--- src/rtl/pkt_disassembler.sv ---
// Multicast packet disassembler: checks parity and type, emits keys (and payload when
// PKT_DIS_PLD_EN is defined) as event words, and keeps saturating drop/accept counters.
`ifndef PKT_BITS
`define PKT_BITS 72
`endif

module pkt_disassembler #(
    parameter int PACKET_BITS = `PKT_BITS,
    parameter int CNT_BITS    = 16
) (
    input  logic                   clk,
    input  logic                   reset,
    input  logic [PACKET_BITS-1:0] pkt_data_in,
    input  logic                   pkt_vld_in,
    output logic                   pkt_rdy_out,
    output logic [31:0]            evt_data_out,
    output logic                   evt_pld_out,
    output logic                   evt_vld_out,
    input  logic                   evt_rdy_in,
    input  logic                   clr_cnt_in,
    output logic [CNT_BITS-1:0]    pkt_cnt_out,
    output logic [CNT_BITS-1:0]    err_cnt_out,
    output logic [CNT_BITS-1:0]    drp_cnt_out
);

    typedef enum logic [1:0] {
        IDLE = 2'd0,
        KEY  = 2'd1,
        PLD  = 2'd2
    } state_t;

    state_t              r_state;
    logic                r_live;
    logic                r_evt_vld;
    logic                r_evt_pld;
    logic [31:0]         r_evt_data;
    logic [CNT_BITS-1:0] r_pkt_cnt;
    logic [CNT_BITS-1:0] r_err_cnt;
    logic [CNT_BITS-1:0] r_drp_cnt;

    logic [7:0]          w_hdr;
    logic [31:0]         w_key;
    logic                w_par_ok;
    logic                w_is_mc;
    logic                w_pkt_xfer;
    logic                w_good;
    logic                w_bad_par;
    logic                w_not_mc;
    logic                w_evt_xfer;
    logic                w_final;
    logic                w_more;

    function automatic logic [CNT_BITS-1:0] sat_inc(input logic [CNT_BITS-1:0] v);
        return v + {{(CNT_BITS-1){1'b0}}, ~&v};
    endfunction

    assign w_hdr    = pkt_data_in[7:0];
    assign w_key    = pkt_data_in[39:8];
    // Odd parity spans the payload only when the header says one is present.
    assign w_par_ok = w_hdr[1] ? (^pkt_data_in[PACKET_BITS-1:0]) : (^pkt_data_in[39:0]);
    assign w_is_mc  = (w_hdr[7:6] == 2'b00);

    assign w_pkt_xfer = pkt_vld_in && pkt_rdy_out;
    assign w_bad_par  = w_pkt_xfer && !w_par_ok;
    assign w_not_mc   = w_pkt_xfer && w_par_ok && !w_is_mc;
    assign w_good     = w_pkt_xfer && w_par_ok && w_is_mc;

    assign w_evt_xfer = r_evt_vld && evt_rdy_in;

`ifdef PKT_DIS_PLD_EN
    logic        r_has_pld;
    logic [31:0] r_pld;

    assign w_more  = (r_state == KEY) && r_has_pld;
    assign w_final = w_evt_xfer && (r_state == PLD || (r_state == KEY && !r_has_pld));

    always_ff @(posedge clk or posedge reset) begin
        if (reset) begin
            r_has_pld <= 1'b0;
            r_pld     <= '0;
        end else if (w_good) begin
            r_has_pld <= w_hdr[1];
            r_pld     <= pkt_data_in[PACKET_BITS-1:40];
        end
    end
`else
    assign w_more  = 1'b0;
    assign w_final = w_evt_xfer && (r_state == KEY);
`endif

    // Ready is held low until the first edge after reset releases.
    assign pkt_rdy_out = r_live && ((r_state == IDLE) || w_final);

    assign evt_vld_out  = r_evt_vld;
    assign evt_pld_out  = r_evt_pld;
    assign evt_data_out = r_evt_data;
    assign pkt_cnt_out  = r_pkt_cnt;
    assign err_cnt_out  = r_err_cnt;
    assign drp_cnt_out  = r_drp_cnt;

    always_ff @(posedge clk or posedge reset) begin
        if (reset) begin
            r_live <= 1'b0;
        end else begin
            r_live <= 1'b1;
        end
    end

    always_ff @(posedge clk or posedge reset) begin
        if (reset) begin
            r_state    <= IDLE;
            r_evt_vld  <= 1'b0;
            r_evt_pld  <= 1'b0;
            r_evt_data <= '0;
        end else begin
            case (r_state)
                IDLE: begin
                    if (w_good) begin
                        r_state    <= KEY;
                        r_evt_vld  <= 1'b1;
                        r_evt_pld  <= 1'b0;
                        r_evt_data <= w_key;
                    end
                end
                KEY, PLD: begin
                    if (w_evt_xfer) begin
`ifdef PKT_DIS_PLD_EN
                        if (w_more) begin
                            r_state    <= PLD;
                            r_evt_pld  <= 1'b1;
                            r_evt_data <= r_pld;
                        end else
`endif
                        // Final word released: a packet taken on this edge goes straight to KEY.
                        if (w_good) begin
                            r_state    <= KEY;
                            r_evt_vld  <= 1'b1;
                            r_evt_pld  <= 1'b0;
                            r_evt_data <= w_key;
                        end else begin
                            r_state    <= IDLE;
                            r_evt_vld  <= 1'b0;
                            r_evt_pld  <= 1'b0;
                        end
                    end
                end
                default: begin
                    r_state   <= IDLE;
                    r_evt_vld <= 1'b0;
                    r_evt_pld <= 1'b0;
                end
            endcase
        end
    end

    // Clear wins over a same-cycle increment.
    always_ff @(posedge clk or posedge reset) begin
        if (reset) begin
            r_pkt_cnt <= '0;
            r_err_cnt <= '0;
            r_drp_cnt <= '0;
        end else if (clr_cnt_in) begin
            r_pkt_cnt <= '0;
            r_err_cnt <= '0;
            r_drp_cnt <= '0;
        end else begin
            if (w_good)    r_pkt_cnt <= sat_inc(r_pkt_cnt);
            if (w_bad_par) r_err_cnt <= sat_inc(r_err_cnt);
            if (w_not_mc)  r_drp_cnt <= sat_inc(r_drp_cnt);
        end
    end

endmodule
--- config.mk ---
export PLATFORM = asap7
export DESIGN_NAME = pkt_disassembler
export DESIGN_NICKNAME = d
export VERILOG_FILES = /design/src/rtl/pkt_disassembler.sv
export SDC_FILE = /design/constraint.sdc
export NUM_CORES = 1
export LEC_CHECK = 0
export BUFFER_PORTS_ARGS = -buffer_cell BUFx4_ASAP7_75t_R
export CAP_MARGIN = 10
export CORE_MARGIN = 2.5
export CORE_UTILIZATION = 55
export CORNER = WC
export DETAILED_ROUTE_END_ITERATION = 10
export PLACE_DENSITY = 0.83
export RECOVER_POWER = 50
export SYNTH_ARGS = -nofsm -noshare
export SYNTH_HDL_FRONTEND = slang
export SYNTH_SLANG_ARGS = --single-unit
--- constraint.sdc ---
# times in ps, capacitances in fF
create_clock -name clk -period 810 [get_ports clk]
set_clock_uncertainty 10 [all_clocks]
set_input_delay 40.5 -clock clk [delete_from_list [all_inputs] [get_ports clk]]
set_output_delay 40.5 -clock clk [all_outputs]
set_load 5 [all_outputs]
# Word level (Yosys, flattened, before mapping)
# Index checks and enable logic that the tools add are counted.
# word_totals
output_inout_bits,83
inputBits,77
reg_bits,85
elab_cells,64
# classes
n_reduce_logical,28
n_addsub,3
muxes,21
eq_ne,4
# ops
op,count
$mux 16,6
$reduce_xor 72->1,1
$mux 32,2
$pmux 32 s2,1
$add 16x1->16,3
$reduce_and 16->1,3
$reduce_xor 40->1,1
$logic_and 1x1->1,8
$reduce_bool 2->1,4
$mux 1,7
$logic_not 1->1,5
$logic_not 2->1,2
$mux 2,2
$ne 2x2->1 const B,2
$pmux 1 s2,2
$pmux 2 s2,1
$reduce_and 2->1,2
$eq 2x1->1 const B,1
$eq 2x2->1 const B,1
$reduce_or 2->1,1
$logic_or 1x1->1,1

# Logic depth before layout (Yosys ltp)
# Gate-level depths: netlist (run 1).
# logic_depth
depth_word,10
depth_mapped,11

# Worst setup path after synthesis (run 1)
# No wires, ideal clock.
# synth_timing
path_type,flip-flop to flip-flop
start,reg r_err_cnt[5] (netlist: err_cnt_out[5])
end,reg r_err_cnt[10] (netlist: err_cnt_out[10])
required_ps,789.4
t_arrival_ps,591.4
synth_period_minus_slack_ps,612.0
stages_incl_launch_ff,11
slack_ps,198.0
n_path_buf,1
cell_sequence,DFFASRHQNx1 > OR4x1 > OR2x2 > OR4x2 > OR5x1 > AND3x2 > AND3x2 > AND2x4 > AND4x1 > OA211x2 > BUFx6f
# synth_via
elab_chain_cells,5
# synth_lines
element,line_no,text
start: declaration,38,logic [CNT_BITS-1:0] r_err_cnt;
start signal: assignment,168,if (w_bad_par) r_err_cnt <= sat_inc(r_err_cnt);
$reduce_and 16->1,54,"return v + {{(CNT_BITS-1){1'b0}}, ~&v};"
$logic_not 1->1,54,
$add 16x1->16 *,54,
$mux 16 *,168,
$mux 16 *,162,end else if (clr_cnt_in) begin
# Mark *: on every way between the ends. The rest lies on a longest branch, timed or not. The select of a mux whose other input is x is not followed.
# A chain may end at the register's enable or synchronous reset.

# Worst setup path after layout (run 1)
# layout_timing
start,reg r_err_cnt[5] (netlist: err_cnt_out[5])
end,reg r_err_cnt[13] (netlist: err_cnt_out[13])
# The elaborated chain is that of the path after synthesis.

==> results of run 1 <==
## metrics by stage
step / total power (uW) / worst slack, ps / area, sq um
after global routing: 531 / 150 / 101
final: 512 / 170 / 101
after floorplan: 399 / 198 / 82.3
after global placement: 447 / 152 / 98.6
after CTS: 512 / 173 / 101
after detailed placement: 451 / 142 / 98.6
## worst register-to-register path: cells and delay by family, from the launching register on
| family | cells | stage delay [ps] |
|---|---|---|
| simple gates | 7 | 414 |
| flops | 1 | 123 |
| compound gates | 2 | 58 |
## placed cells by master, fill, tap and decap left out
cell type	instances
OR4x2	3
BUFx4	167
AND4x1	3
NOR3x1	4
AND3x2	2
AND4x2	1
AND2x4	1
OAI21x1	15
OA211x2	10
INVx1	92
AO21x1	15
NOR2x1	17
AND5x1	5
INVx4	1
TIELOx1	1
BUFx2	10
OR5x1	17
OR4x1	17
OR3x1	60
OA31x2	1
BUFx8	3
DFFASRHQNx1	82
OA21x2	36
BUFx6f	1
AO31x2	6
BUFx10	1
NAND3x1	1
OR2x4	1
NAND2x1	7
XNOR2x2	51
OR2x2	18
INVx2	3
TIEHIx1	83
XNOR2x1	13
AND3x1	16
AND2x2	6
XOR2x2	8
AOI211x1	5
AOI21x1	9
## timing repair
action | CTS | global route
hold buffers | 4 | 0
endpoints found under the setup margin | 0 | 0
endpoints found under the hold margin | 12 | 0
## sequential cells by signal, summed over array words and instances (netlist names)
register	count
pkt_cnt_out	16
err_cnt_out	16
drp_cnt_out	16
evt_vld_out	1
evt_data_out	32
r_live	1
## area by class of cell
type / instances / area (sq um) / area share, %
multi-input cells: 348 / 40.4 / 40.1
flip-flops and latches: 82 / 31.1 / 30.9
repair buffers: 169 / 17.0 / 16.9
inverters: 95 / 4.20 / 4.18
tie cells: 84 / 3.67 / 3.65
well taps: 86 / 2.51 / 2.49
clock buffers: 13 / 1.65 / 1.64
clock inverters: 1 / 0.0875 / 0.0870
## cell families (layout without fill, tap and decap cells)
logic type,Yosys count,in the layout,share of synthesized area [%]
DFF,82,82,39.5
AOI/OAI and AO/OA,97,97,14.5
and+or+nand+nor,179,179,21.8
buffers and inverters,132,278,9.11
xor gates and xnor gates,72,72,14.9
other,2,84,0.111
## power by group through the flow
stage,clock [uW],sequential (uW),combinational [uW]
detailed placement,0,112,339
floorplan,0,111,288
global placement,0,112,335
CTS,61.3,110,341
global route,64.3,111,355
finish,60.6,110,341
## path summary, 6_finish.rpt
path / start / endpoint / slack (ps) / cells past startpoint
max reg2reg: err_cnt_out[5] / err_cnt_out[13] / 170 / 9
max: err_cnt_out[5] / err_cnt_out[13] / 170 / 9
min: pkt_data_in[16] / evt_data_out[8] / 9 / 3
max in group asynchronous: reset / pkt_cnt_out[12] / 299 / 4
min reg2reg: err_cnt_out[8] / err_cnt_out[8] / 81 / 1
min in group asynchronous: reset / evt_data_out[13] / 158 / 3
## layer usage
metal	vias to the layer above	global-route usage, %	wire, um
M3	434	16.0	925
M7	-	0	0
M2	3243	15.5	607
M6	0	0	0
M5	0	3.21	117
M4	96	6.54	340
M1	2224	-	-
==> results.txt, run 1 <==
Buffers added to address setup during post-CTS repair amount to 0. The number of I/O port buffers is 158. The count of nets left with antenna violations once routing finished came out at 0. TritonCTS built the clock tree.

Including well taps, the total number of placed cells is 860. The measured slew at the worst slew-check pin is 677 ps. The tools report the total grt overflow as 0. The summed negative setup slack over all endpoints came out at 0 ps. The logs give 72.9% for the fraction of the core area covered by cells at the end of the flow and 0 for the number of maximum-capacitance violations.

The logs give 2 for the worst-case clock buffer depth and 94 ps for the clock latency reported for the late side of the worst-skew pair. Gate family responsible for the most delay along the worst path: simple AND/OR/NAND/NOR gates. The count of antenna diodes in the layout was 0; the portion of synthesized cell area occupied by the leading cell type was 39.5%. The number of global-route vias before repair came out at 5768. In this run, the number of DRC markers left after iteration 0 of detailed routing was 124. The post-route fraction of the period consumed by the critical path works out to 79.0%. The pre-antenna-repair detailed-routing pass consisted of 3 iterations. The run gives 57.1% as the starting utilization of the core area. The via density per instance was 6.83.

VDD sags by at most 3290 uV. The filler-free cell count of the finished design is 878. The worst hold path belongs to the class in -> reg.

On the worst path, the slowest cell contributes a delay of 123 ps. The flip-flop and latch count after synthesis came out at 82. The sequential area share after synthesis was 39.5%; the CTS clock-pin slew for the worst setup and hold paths was 37 ps. For the final-report hold violation count, the log shows 0. Synthesis instantiated 37 different standard cells from the library. The signed area change from the synthesized netlist to the final layout works out to 27.8%. Yosys attributes the largest share of cell area to DFFASRHQNx1 (39%), XNOR2x2 (10%), OR3x1 (6.7%), INVx1 (5.1%), OA21x2 (4.7%).

The signal on the critical path passes through OR4x1 > OR2x2 > OR4x2 > OR5x1 > AND3x2 > NAND3x1 > NOR2x1 > AO21x1 > AOI21x1. TritonCTS created 9 clock buffers. The die covers 288 sq um.

Net switching is 50.8% of the power. After detailed routing, the total wire length is 1.99 mm. The flow ran to the end, but the final reports show violations.

In this run the power density over the cells is 5090 mW/mm^2. Entering global routing, the biggest net connects 51 pins. After floorplanning, the core was sized to cover 138 sq um.

The most used flip-flop cell after synthesis is DFFASRHQNx1. The tools report the total track usage as 8.33%. Startpoint-to-endpoint class of the critical path: reg -> reg. The launching element type of the critical path was a register. The tools report the leakage power summed over all cells as 1.16 uW. The post-route netlist has 41.7% of its cells at a drive strength greater than 1.

The run gives 0 as the remaining routing DRC violations. The detailed router placed 5997 vias in this run. The largest total area in the synthesized netlist belongs to DFFASRHQNx1. 160 I/O pins were placed. At the end of the flow, the number of nets in the layout was 866. Of all nets on the critical path, the largest fanout is 7. After detailed routing, the average wire length per cell comes to 2.27 um. Total setup violations reported at the end of the flow: 0. Setup repair after global routing left no endpoint under its margin. Registers are responsible for 21.5% of the overall power. The share of total power dissipated in combinational logic is 66.7%. The tools report the synthesis warning total as 1.

Synthesized area divided by synthesized cell count: 0.140 sq um. Synthesis handed over a netlist of 564 instances. The slowest stage of the critical path is the DFFASRHQNx1 cell. The H-tree was split into 3 levels.

For the worst setup path, the data required time is 859 ps. In this run the clock root is driven by a BUFx4. The internal power of the cells totals 250 uW. The layout has 744 filler cells. After clock tree synthesis, the repair step resized 0 gates. The fraction of synthesis flops using an asynchronous set or reset pin was 100%. Derived from the worst setup path, the maximum achievable clock frequency is 1.56 GHz. The clock group share of total power was 11.8%.

The number of buffers and inverters on the critical path is 0, and the final weighted congestion of routability-driven global placement is 0.564. The floorplan has 43 rows. The final reports fail on max-slew violations.

The logs give 8.99 ps for the final hold slack and -112% for the relative max-transition margin. Most instantiated library cell after synthesis: INVx1. In this run the cell area of the synthesized design comes to 78.7 sq um. Vertical die dimension: 17.0 um.

The wire length of the first global-routing pass was 3.04 mm. The run gives 51 as the number of max-slew violations in the final report. The clock period could shrink to 640 ps. The placed wire-length estimate was 1.60 mm; the net switching power was 260 uW.

STA puts the critical path data arrival time at 689 ps. The floorplan die width is 17.0 um. After synthesis, the most frequently instantiated cells are INVx1 (92), DFFASRHQNx1 (82), OR3x1 (60). STA classifies the critical path endpoint as a register. The count of clock tree sinks was 82.
(Power assumes the default switching activity.)
==> inputs of run 2 (changes only) <==
Settings changed: CORE_UTILIZATION 55 to 49, PLACE_DENSITY 0.83 to 0.78.
Clock period 810 ps to 520 ps, I/O delays scaled along.
==> results.txt, run 2 (same netlist as run 1, synthesis figures left out) <==
The critical path in this run is classified as reg -> reg. For the amount of wire on M4 after detailed routing, the log shows 315 um (-7.4%). The final-report hold violation count is 0 (unchanged), and the leakage power summed over all cells is 1.29 uW (+11%). TritonCTS built the clock tree. Number of buffers and inverters on the critical path: 1 (+1). The required time of the critical path is 576 ps (-283 ps).

The CTS clock-pin slew for the worst setup and hold paths came out at 37 ps (about the same). The top-level I/O count came out at 160 (unchanged). The count of clock tree sinks is 82 (unchanged), and the largest net degree at the start of global routing is 50 (-2.0%). In the layout the commonest cells are BUFx4 (167), INVx1 (92), BUFx2 (89).

Critical-path cell with the highest stage delay: DFFASRHQNx1. The cell repeated most along the worst path is AND3x2. The tools report the number of global-route vias before repair as 6243 (+8.2%). The tools report the worst-case clock buffer depth as 2 (unchanged). The count of TritonRoute iterations in the first routing pass was 4 (+1). The final worst-path setup slack came out at -55.0 ps (-225 ps). The run gives 157 sq um (+14%) as the core box area. The signal on the critical path passes through OR4x1 > OR2x2 > OR4x2 > OR5x1 > AND3x2 > AND3x2 > BUFx3 > NAND2x2 > OA211x2. The top fanout value on the critical path is 4 (-3).

Number of flip-flops in the largest register: 32 (unchanged). The min-delay analysis places its worst path in the category in -> reg. The arrival time at the worst endpoint is 631 ps (-58 ps), and the DRC violation total after the first TritonRoute iteration is 230 (+85%). Routed wire length: 2.12 mm (+6.4%). CTS placed an instance of BUFx4 at the clock tree root. The total setup violations reported at the end of the flow is 15 (+15). The logs give 3.24 mm (+6.4%) for the wire length of the first global-routing pass and 427 uW (+71%) for the internal power consumption. Signed area change from the synthesized netlist to the final layout: 37.0%. The relative max-transition margin is -110% (+1.3 points).

The relative contribution of combinational cells to total power is 69.5% (+2.8 points). The fraction of the core area covered by cells at the end of the flow is 68.7% (-4.2 points). For the worst vdd rail ir drop, the log shows 5210 uV (+59%).

The switching portion of total power was 49.2% (-1.6 points). Measured slew at the worst slew-check pin: 673 ps (-4.24 ps). The fill cell total of the finished layout is 789 (+6.0%). The final weighted congestion of routability-driven global placement was 0.580 (+2.9%); the number of core rows was 46 (+7.0%). The tools report the layout net count as 954 (+10%). The run finished, with violations left.

The number of buffers created by CTS was 9 (unchanged). The total track usage was 7.94% (-0.39 points); the total die area was 312 sq um (+8.6%). The deepest level of the CTS H-tree was 3 (unchanged); the post-route total power was 844 uW (+65%). The highest routing layer actually used was M5. The count of antenna diodes in the layout is 0 (unchanged). The vertical die dimension was 17.7 um (+4.2%). The run gives 919 (+6.9%) as the number of placed instances with taps included.

The wire length the detailed router placed on M2 is 638 um (+5.1%). Floorplan die width: 17.7 um (+4.2%). STA classifies the critical path endpoint as a register. The placed wire-length estimate is 1.68 mm (+5.1%), and the detailed-route wire length per cell is 2.18 um (-4.0%). The clock period minus final worst setup slack was 575 ps (-65.3 ps); the via density per instance was 6.70 (-1.9%). The ratio of total power to cell area is 7820 mW/mm^2 (+54%), and the fraction of power consumed by sequential logic is 20.2% (-1.3 points). The checks that failed: max-slew violations, negative setup slack. Setup repair after global routing could not meet its margin everywhere. In this design, the largest share of critical-path delay is due to simple AND/OR/NAND/NOR gates.

The net switching power is 415 uW (+59%), and the remaining routing DRC violations is 0 (unchanged). The total grt overflow is 0 (unchanged), and the maximum single-stage delay on the critical path is 100 ps (-24 ps). The number of I/O port buffers was 158 (unchanged); the clock latency reported for the late side of the worst-skew pair was 94 ps (about the same).

The library cell used most frequently in the layout, excluding fill and tap cells, is BUFx4. Post-route fraction of the period consumed by the critical path: 111% (+32 points). The starting utilization of the core area came out at 50.2% (-6.9 points). The achievable frequency was 1.74 GHz (+11%). The run gives 50 (-2.0%) as the number of max-slew violations in the final report. Number of maximum-capacitance violations: 0 (unchanged). The total M3 wirelength after detailed routing is 1.02 mm (+10%).

The tools report the via count as 6519 (+8.7%). The worst setup path is launched from a register. The logs give 10.3% (-1.5 points) for the clock group share of total power and 0 (unchanged) for the number of nets still failing antenna checks after routing. The fraction of layout instances using a drive strength above 1 is 48.1% (+6.5 points), and the filler-free cell count of the finished design is 973 (+11%).
==> run 2: repair_timing <==
action / CTS / global route
pin swaps: 1 / 5
gates resized for setup: 2 / 4
endpoints found under the setup margin: 16 / 22
hold endpoints to repair: 90 / 0
setup buffers: 0 / 3
hold buffers: 35 / 0
cloned: 0 / 1
==> run 2: worst reg2reg max path, stage by stage, from the launching register on <==
cell and delay [ps]:
DFFASRHQNx1 100, OR4x1 66, OR2x2 43, OR4x2 74, OR5x1 73, AND3x2 41, AND3x2 42, BUFx3 37
NAND2x2 22, OA211x2 41
==> run 2: metrics by stage <==
stage | hold WS [ps] | setup WS (ps) | instance area [sq um] | setup TNS (ps)
2_1_floorplan | 36.1 | -91.8 | 82.3 | -1004
3_3_place_gp | 71.6 | -46.2 | 103 | -2996
3_5_place_dp | 71.4 | -54.9 | 103 | -3640
4_1_cts | 6.35 | -52.2 | 107 | -557
5_1_grt | 6.90 | -66.2 | 108 | -774
6_report | 8.48 | -55.0 | 108 | -605
==> run 2: worst paths after layout <==
kind                       slack (ps)              end  cells past startpoint       startpoint
setup / recovery                  -55  err_cnt_out[11]                      9   err_cnt_out[6]
hold reg to reg                    81  err_cnt_out[15]                      1  err_cnt_out[15]
setup reg to reg                  -55  err_cnt_out[11]                      9   err_cnt_out[6]
hold / removal                      8      evt_vld_out                      3       pkt_vld_in
max in group asynchronous          68   err_cnt_out[2]                      4            reset
min in group asynchronous         144  evt_data_out[6]                      3            reset
==> run 2: power groups by stage <==
| stage | Combinational (uW) | Clock, uW | Sequential [uW] |
|---|---|---|---|
| after floorplan | 449 | 0 | 173 |
| after global placement | 573 | 0 | 174 |
| after detailed placement | 579 | 0 | 174 |
| after CTS | 584 | 87.4 | 171 |
| after global routing | 610 | 92.1 | 172 |
| final | 586 | 86.9 | 171 |
==> run 2: layout make-up <==
type                       count  area [sq um]  share of cell area, %
clock buffer                  13          1.41                   1.31
clock inverter                 2         0.146                  0.135
inverter                      95          4.20                   3.89
multi-input combinational    349          40.8                   37.8
sequential                    82          31.1                   28.8
tap                           92          2.68                   2.49
tie                           84          3.67                   3.41
timing repair buffer         256          23.9                   22.1
==> run 2: layer usage <==
| layer | track usage [%] | vias up |
|---|---|---|
| M7 | 0 | - |
| M6 | 0 | 0 |
| M5 | 3.68 | 0 |
| M4 | 4.78 | 102 |
| M3 | 15.8 | 510 |
| M2 | 14.6 | 3504 |
| M1 | - | 2403 |
==> inputs of run 3 (changes only) <==
Settings changed: BUFFER_PORTS_ARGS -buffer_cell BUFx4_ASAP7_75t_R to not set, CORE_UTILIZATION 49 to 58, DONT_BUFFER_PORTS set to 1, PLACE_DENSITY 0.78 to 0.79.
==> results.txt, run 3 (same netlist as run 1, synthesis figures left out) <==
The run finished, with violations left. The final reports fail on negative hold slack, negative setup slack. The gate family responsible for the most delay along the worst path was simple AND/OR/NAND/NOR gates. The library cell used most frequently in the layout, excluding fill and tap cells, is BUFx2. The area growth from synthesis to layout is 22.9%. The logs give 862 (-9.6%) for the layout net count and 0 (unchanged) for the count of antenna diodes in the layout. The detailed-route wire length per cell is 2.34 um (+7.6%), and the clock latency reported for the late side of the worst-skew pair is 93 ps (about the same).

The achievable frequency was 1.74 GHz (+0.31%). The logs give 0 (unchanged) for the remaining routing DRC violations and 575 ps (about the same) for the required time of the critical path. The setup path with the least slack is of type reg -> reg. For the area taken by multi-input logic gates, the log shows 40.8 sq um (unchanged). The tools report the number of max-slew violations in the final report as 0 (-100%).

The relative max-transition margin is 8.45% (+120 points). The post-route fraction of the period consumed by the critical path was 110% (-0.34 points); the number of I/O port buffers was 0 (-100%). The tools report the number of maximum-capacitance violations as 0 (unchanged). The relative contribution of combinational cells to total power is 66.9% (-2.6 points), and the starting utilization of the core area is 59.8% (+9.6 points). The total track usage is 8.71% (+0.77 points). The net switching power was 415 uW (about the same). The number of nets still failing antenna checks after routing came out at 0 (unchanged).

The final-report hold violation count came out at 25 (+25). For the clock group share of total power, the log shows 12.0% (+1.7 points). The vertical die dimension was 16.6 um (-5.8%). The top-level I/O count is 160 (unchanged).

The run gives 9 (unchanged) as the number of buffers created by CTS. The top fanout value on the critical path works out to 5 (+1). In the layout the commonest cells are BUFx2 (153), INVx1 (92), TIEHIx1 (83). Via count: 6104 (-6.4%). The run gives 21.1% (+0.9 points) as the fraction of power consumed by sequential logic. Setup repair after global routing could not meet its margin everywhere.

The number of flip-flops in the largest register is 32 (unchanged). The DRC violation total after the first TritonRoute iteration was 181 (-21%); the placed wire-length estimate was 1.52 mm (-9.3%). The post-route total power was 812 uW (-3.8%). For the worst-case clock buffer depth, the log shows 2 (unchanged).

For the routed wire length, the log shows 2.05 mm (-3.3%). The worst setup path is launched from a register. The wire length of the first global-routing pass is 3.07 mm (-5.1%), and the via density per instance is 6.98 (+4.2%).

The path class of the tightest hold or removal check is in -> reg. For the count of clock tree sinks, the log shows 82 (unchanged). The measured slew at the worst slew-check pin came out at 293 ps (-380 ps). The deepest level of the CTS H-tree was 3 (unchanged). The worst hold path cell count is 1 (-2). Critical-path cell with the highest stage delay: DFFASRHQNx1.

The floorplan die width was 16.6 um (-5.8%); the internal power consumption was 396 uW (-7.5%). The total die area was 277 sq um (-11%); the fraction of layout instances using a drive strength above 1 was 42.3% (-5.8 points). The arrival time at the worst endpoint was 629 ps (-2 ps). The fill cell total of the finished layout is 604 (-23%).

The logs give -86.7 ps (-95.1 ps) for the final hold slack and 16 (+1) for the total setup violations reported at the end of the flow. TritonCTS built the clock tree. The core box area is 132 sq um (-16%), and the number of global-route vias before repair is 5817 (-6.8%). The fraction of the core area covered by cells at the end of the flow was 73.5% (+4.8 points); the clock period minus final worst setup slack was 573 ps (-1.76 ps).

The register cell area after layout is 31.1 sq um (unchanged). The total stage count of the critical path is 9 (unchanged). The signal on the critical path passes through OR4x1 > OR2x2 > OR4x2 > OR5x1 > AND3x2 > AND3x4 > NAND2x2 > OR3x1 > AND3x1. The largest net degree at the start of global routing is 41 (-18%), and the leakage power summed over all cells is 1.04 uW (-20%). Count of TritonRoute iterations in the first routing pass: 3 (-1).

For the worst vdd rail ir drop, the log shows 5960 uV (+14%). The switching portion of total power works out to 51.1% (+2.0 points). Kind of end point of the critical path: a register.

The number of cells traversed by the worst register-to-register path was 9 (unchanged). The tree is rooted in a BUFx4. The number of buffers and inverters on the critical path was 0 (-1). The ratio of total power to cell area came out at 8390 mW/mm^2 (+7.3%).

The total grt overflow was 0 (unchanged). The tools report the worst-case setup slack after placement as -47.2 ps (+7.72 ps). The final weighted congestion of routability-driven global placement is 0.563 (-2.9%).

The CTS clock-pin slew for the worst setup and hold paths works out to 38 ps (about the same). For the number of core rows, the log shows 42 (-8.7%). The maximum single-stage delay on the critical path is 101 ps (about the same), and the final worst-path setup slack is -53.2 ps (+1.76 ps).
run 3: path summary, 6_finish.rpt:
path	startpoint	end	slack, ps
max in group asynchronous	reset	evt_data_out[20]	338
worst min-delay path	clr_cnt_in	drp_cnt_out[15]	-87
worst max register to register	err_cnt_out[5]	err_cnt_out[4]	-53
worst min register to register	err_cnt_out[15]	err_cnt_out[15]	78
min in group asynchronous	reset	evt_data_out[12]	28
worst max-delay path	err_cnt_out[5]	err_cnt_out[4]	-53
run 3: metal layers:
| layer | wire length (um) | share of wire, % | up-vias | GRT usage, % |
|---|---|---|---|---|
| M2 | 562 | 27 | 3239 | 15.5 |
| M3 | 974 | 48 | 542 | 17.0 |
| M6 | 0 | 0 | 0 | 0 |
| M1 | - | - | 2213 | - |
| M5 | 162 | 7.9 | 2 | 4.70 |
| M7 | 0 | 0 | - | 0 |
| M4 | 348 | 17 | 108 | 5.77 |
run 3: worst reg2reg max path: stages, from the launching register on:
cell and delay (ps):
DFFASRHQNx1 101, OR4x1 64, OR2x2 40, OR4x2 73
OR5x1 72, AND3x2 36, AND3x4 50, NAND2x2 25
OR3x1 35, AND3x1 38
run 3: cell type report:
class                   instances  share of cell area (%)
well taps                      84                    2.53
repair buffers                165                    13.1
clock inverters                 3                   0.241
multi-input cells             348                    42.1
clock buffers                  13                    1.70
flip-flops and latches         82                    32.1
tie cells                      84                    3.80
inverters                      95                    4.34
run 3: what timing repair did:
action                                  in CTS  in global routing
setup buffers                                0                  7
hold buffers                                98                  3
hold endpoints to repair                   104                 29
pin swaps                                    6                  7
endpoints found under the setup margin      17                 25
run 3: stage by stage:
stage          hold WS [ps]  cell area, sq um  TNS [ps]  std cells
3_5_place_dp           11.7              86.6     -1220        750
5_1_grt                -100              96.7      -885        874
2_1_floorplan          36.1              82.3     -1004        646
4_1_cts               -97.0              95.9      -600        864
3_3_place_gp           10.9              86.6      -866        750
6_report              -86.7              96.7      -677        874
run 3: power by group through the flow:
stage | Sequential, uW | Combinational, uW | Clock, uW
6_report | 171 | 543 | 97.4
5_1_grt | 173 | 565 | 103
4_1_cts | 171 | 537 | 97.3
3_5_place_dp | 174 | 523 | 0
3_3_place_gp | 173 | 517 | 0
2_1_floorplan | 173 | 449 | 0
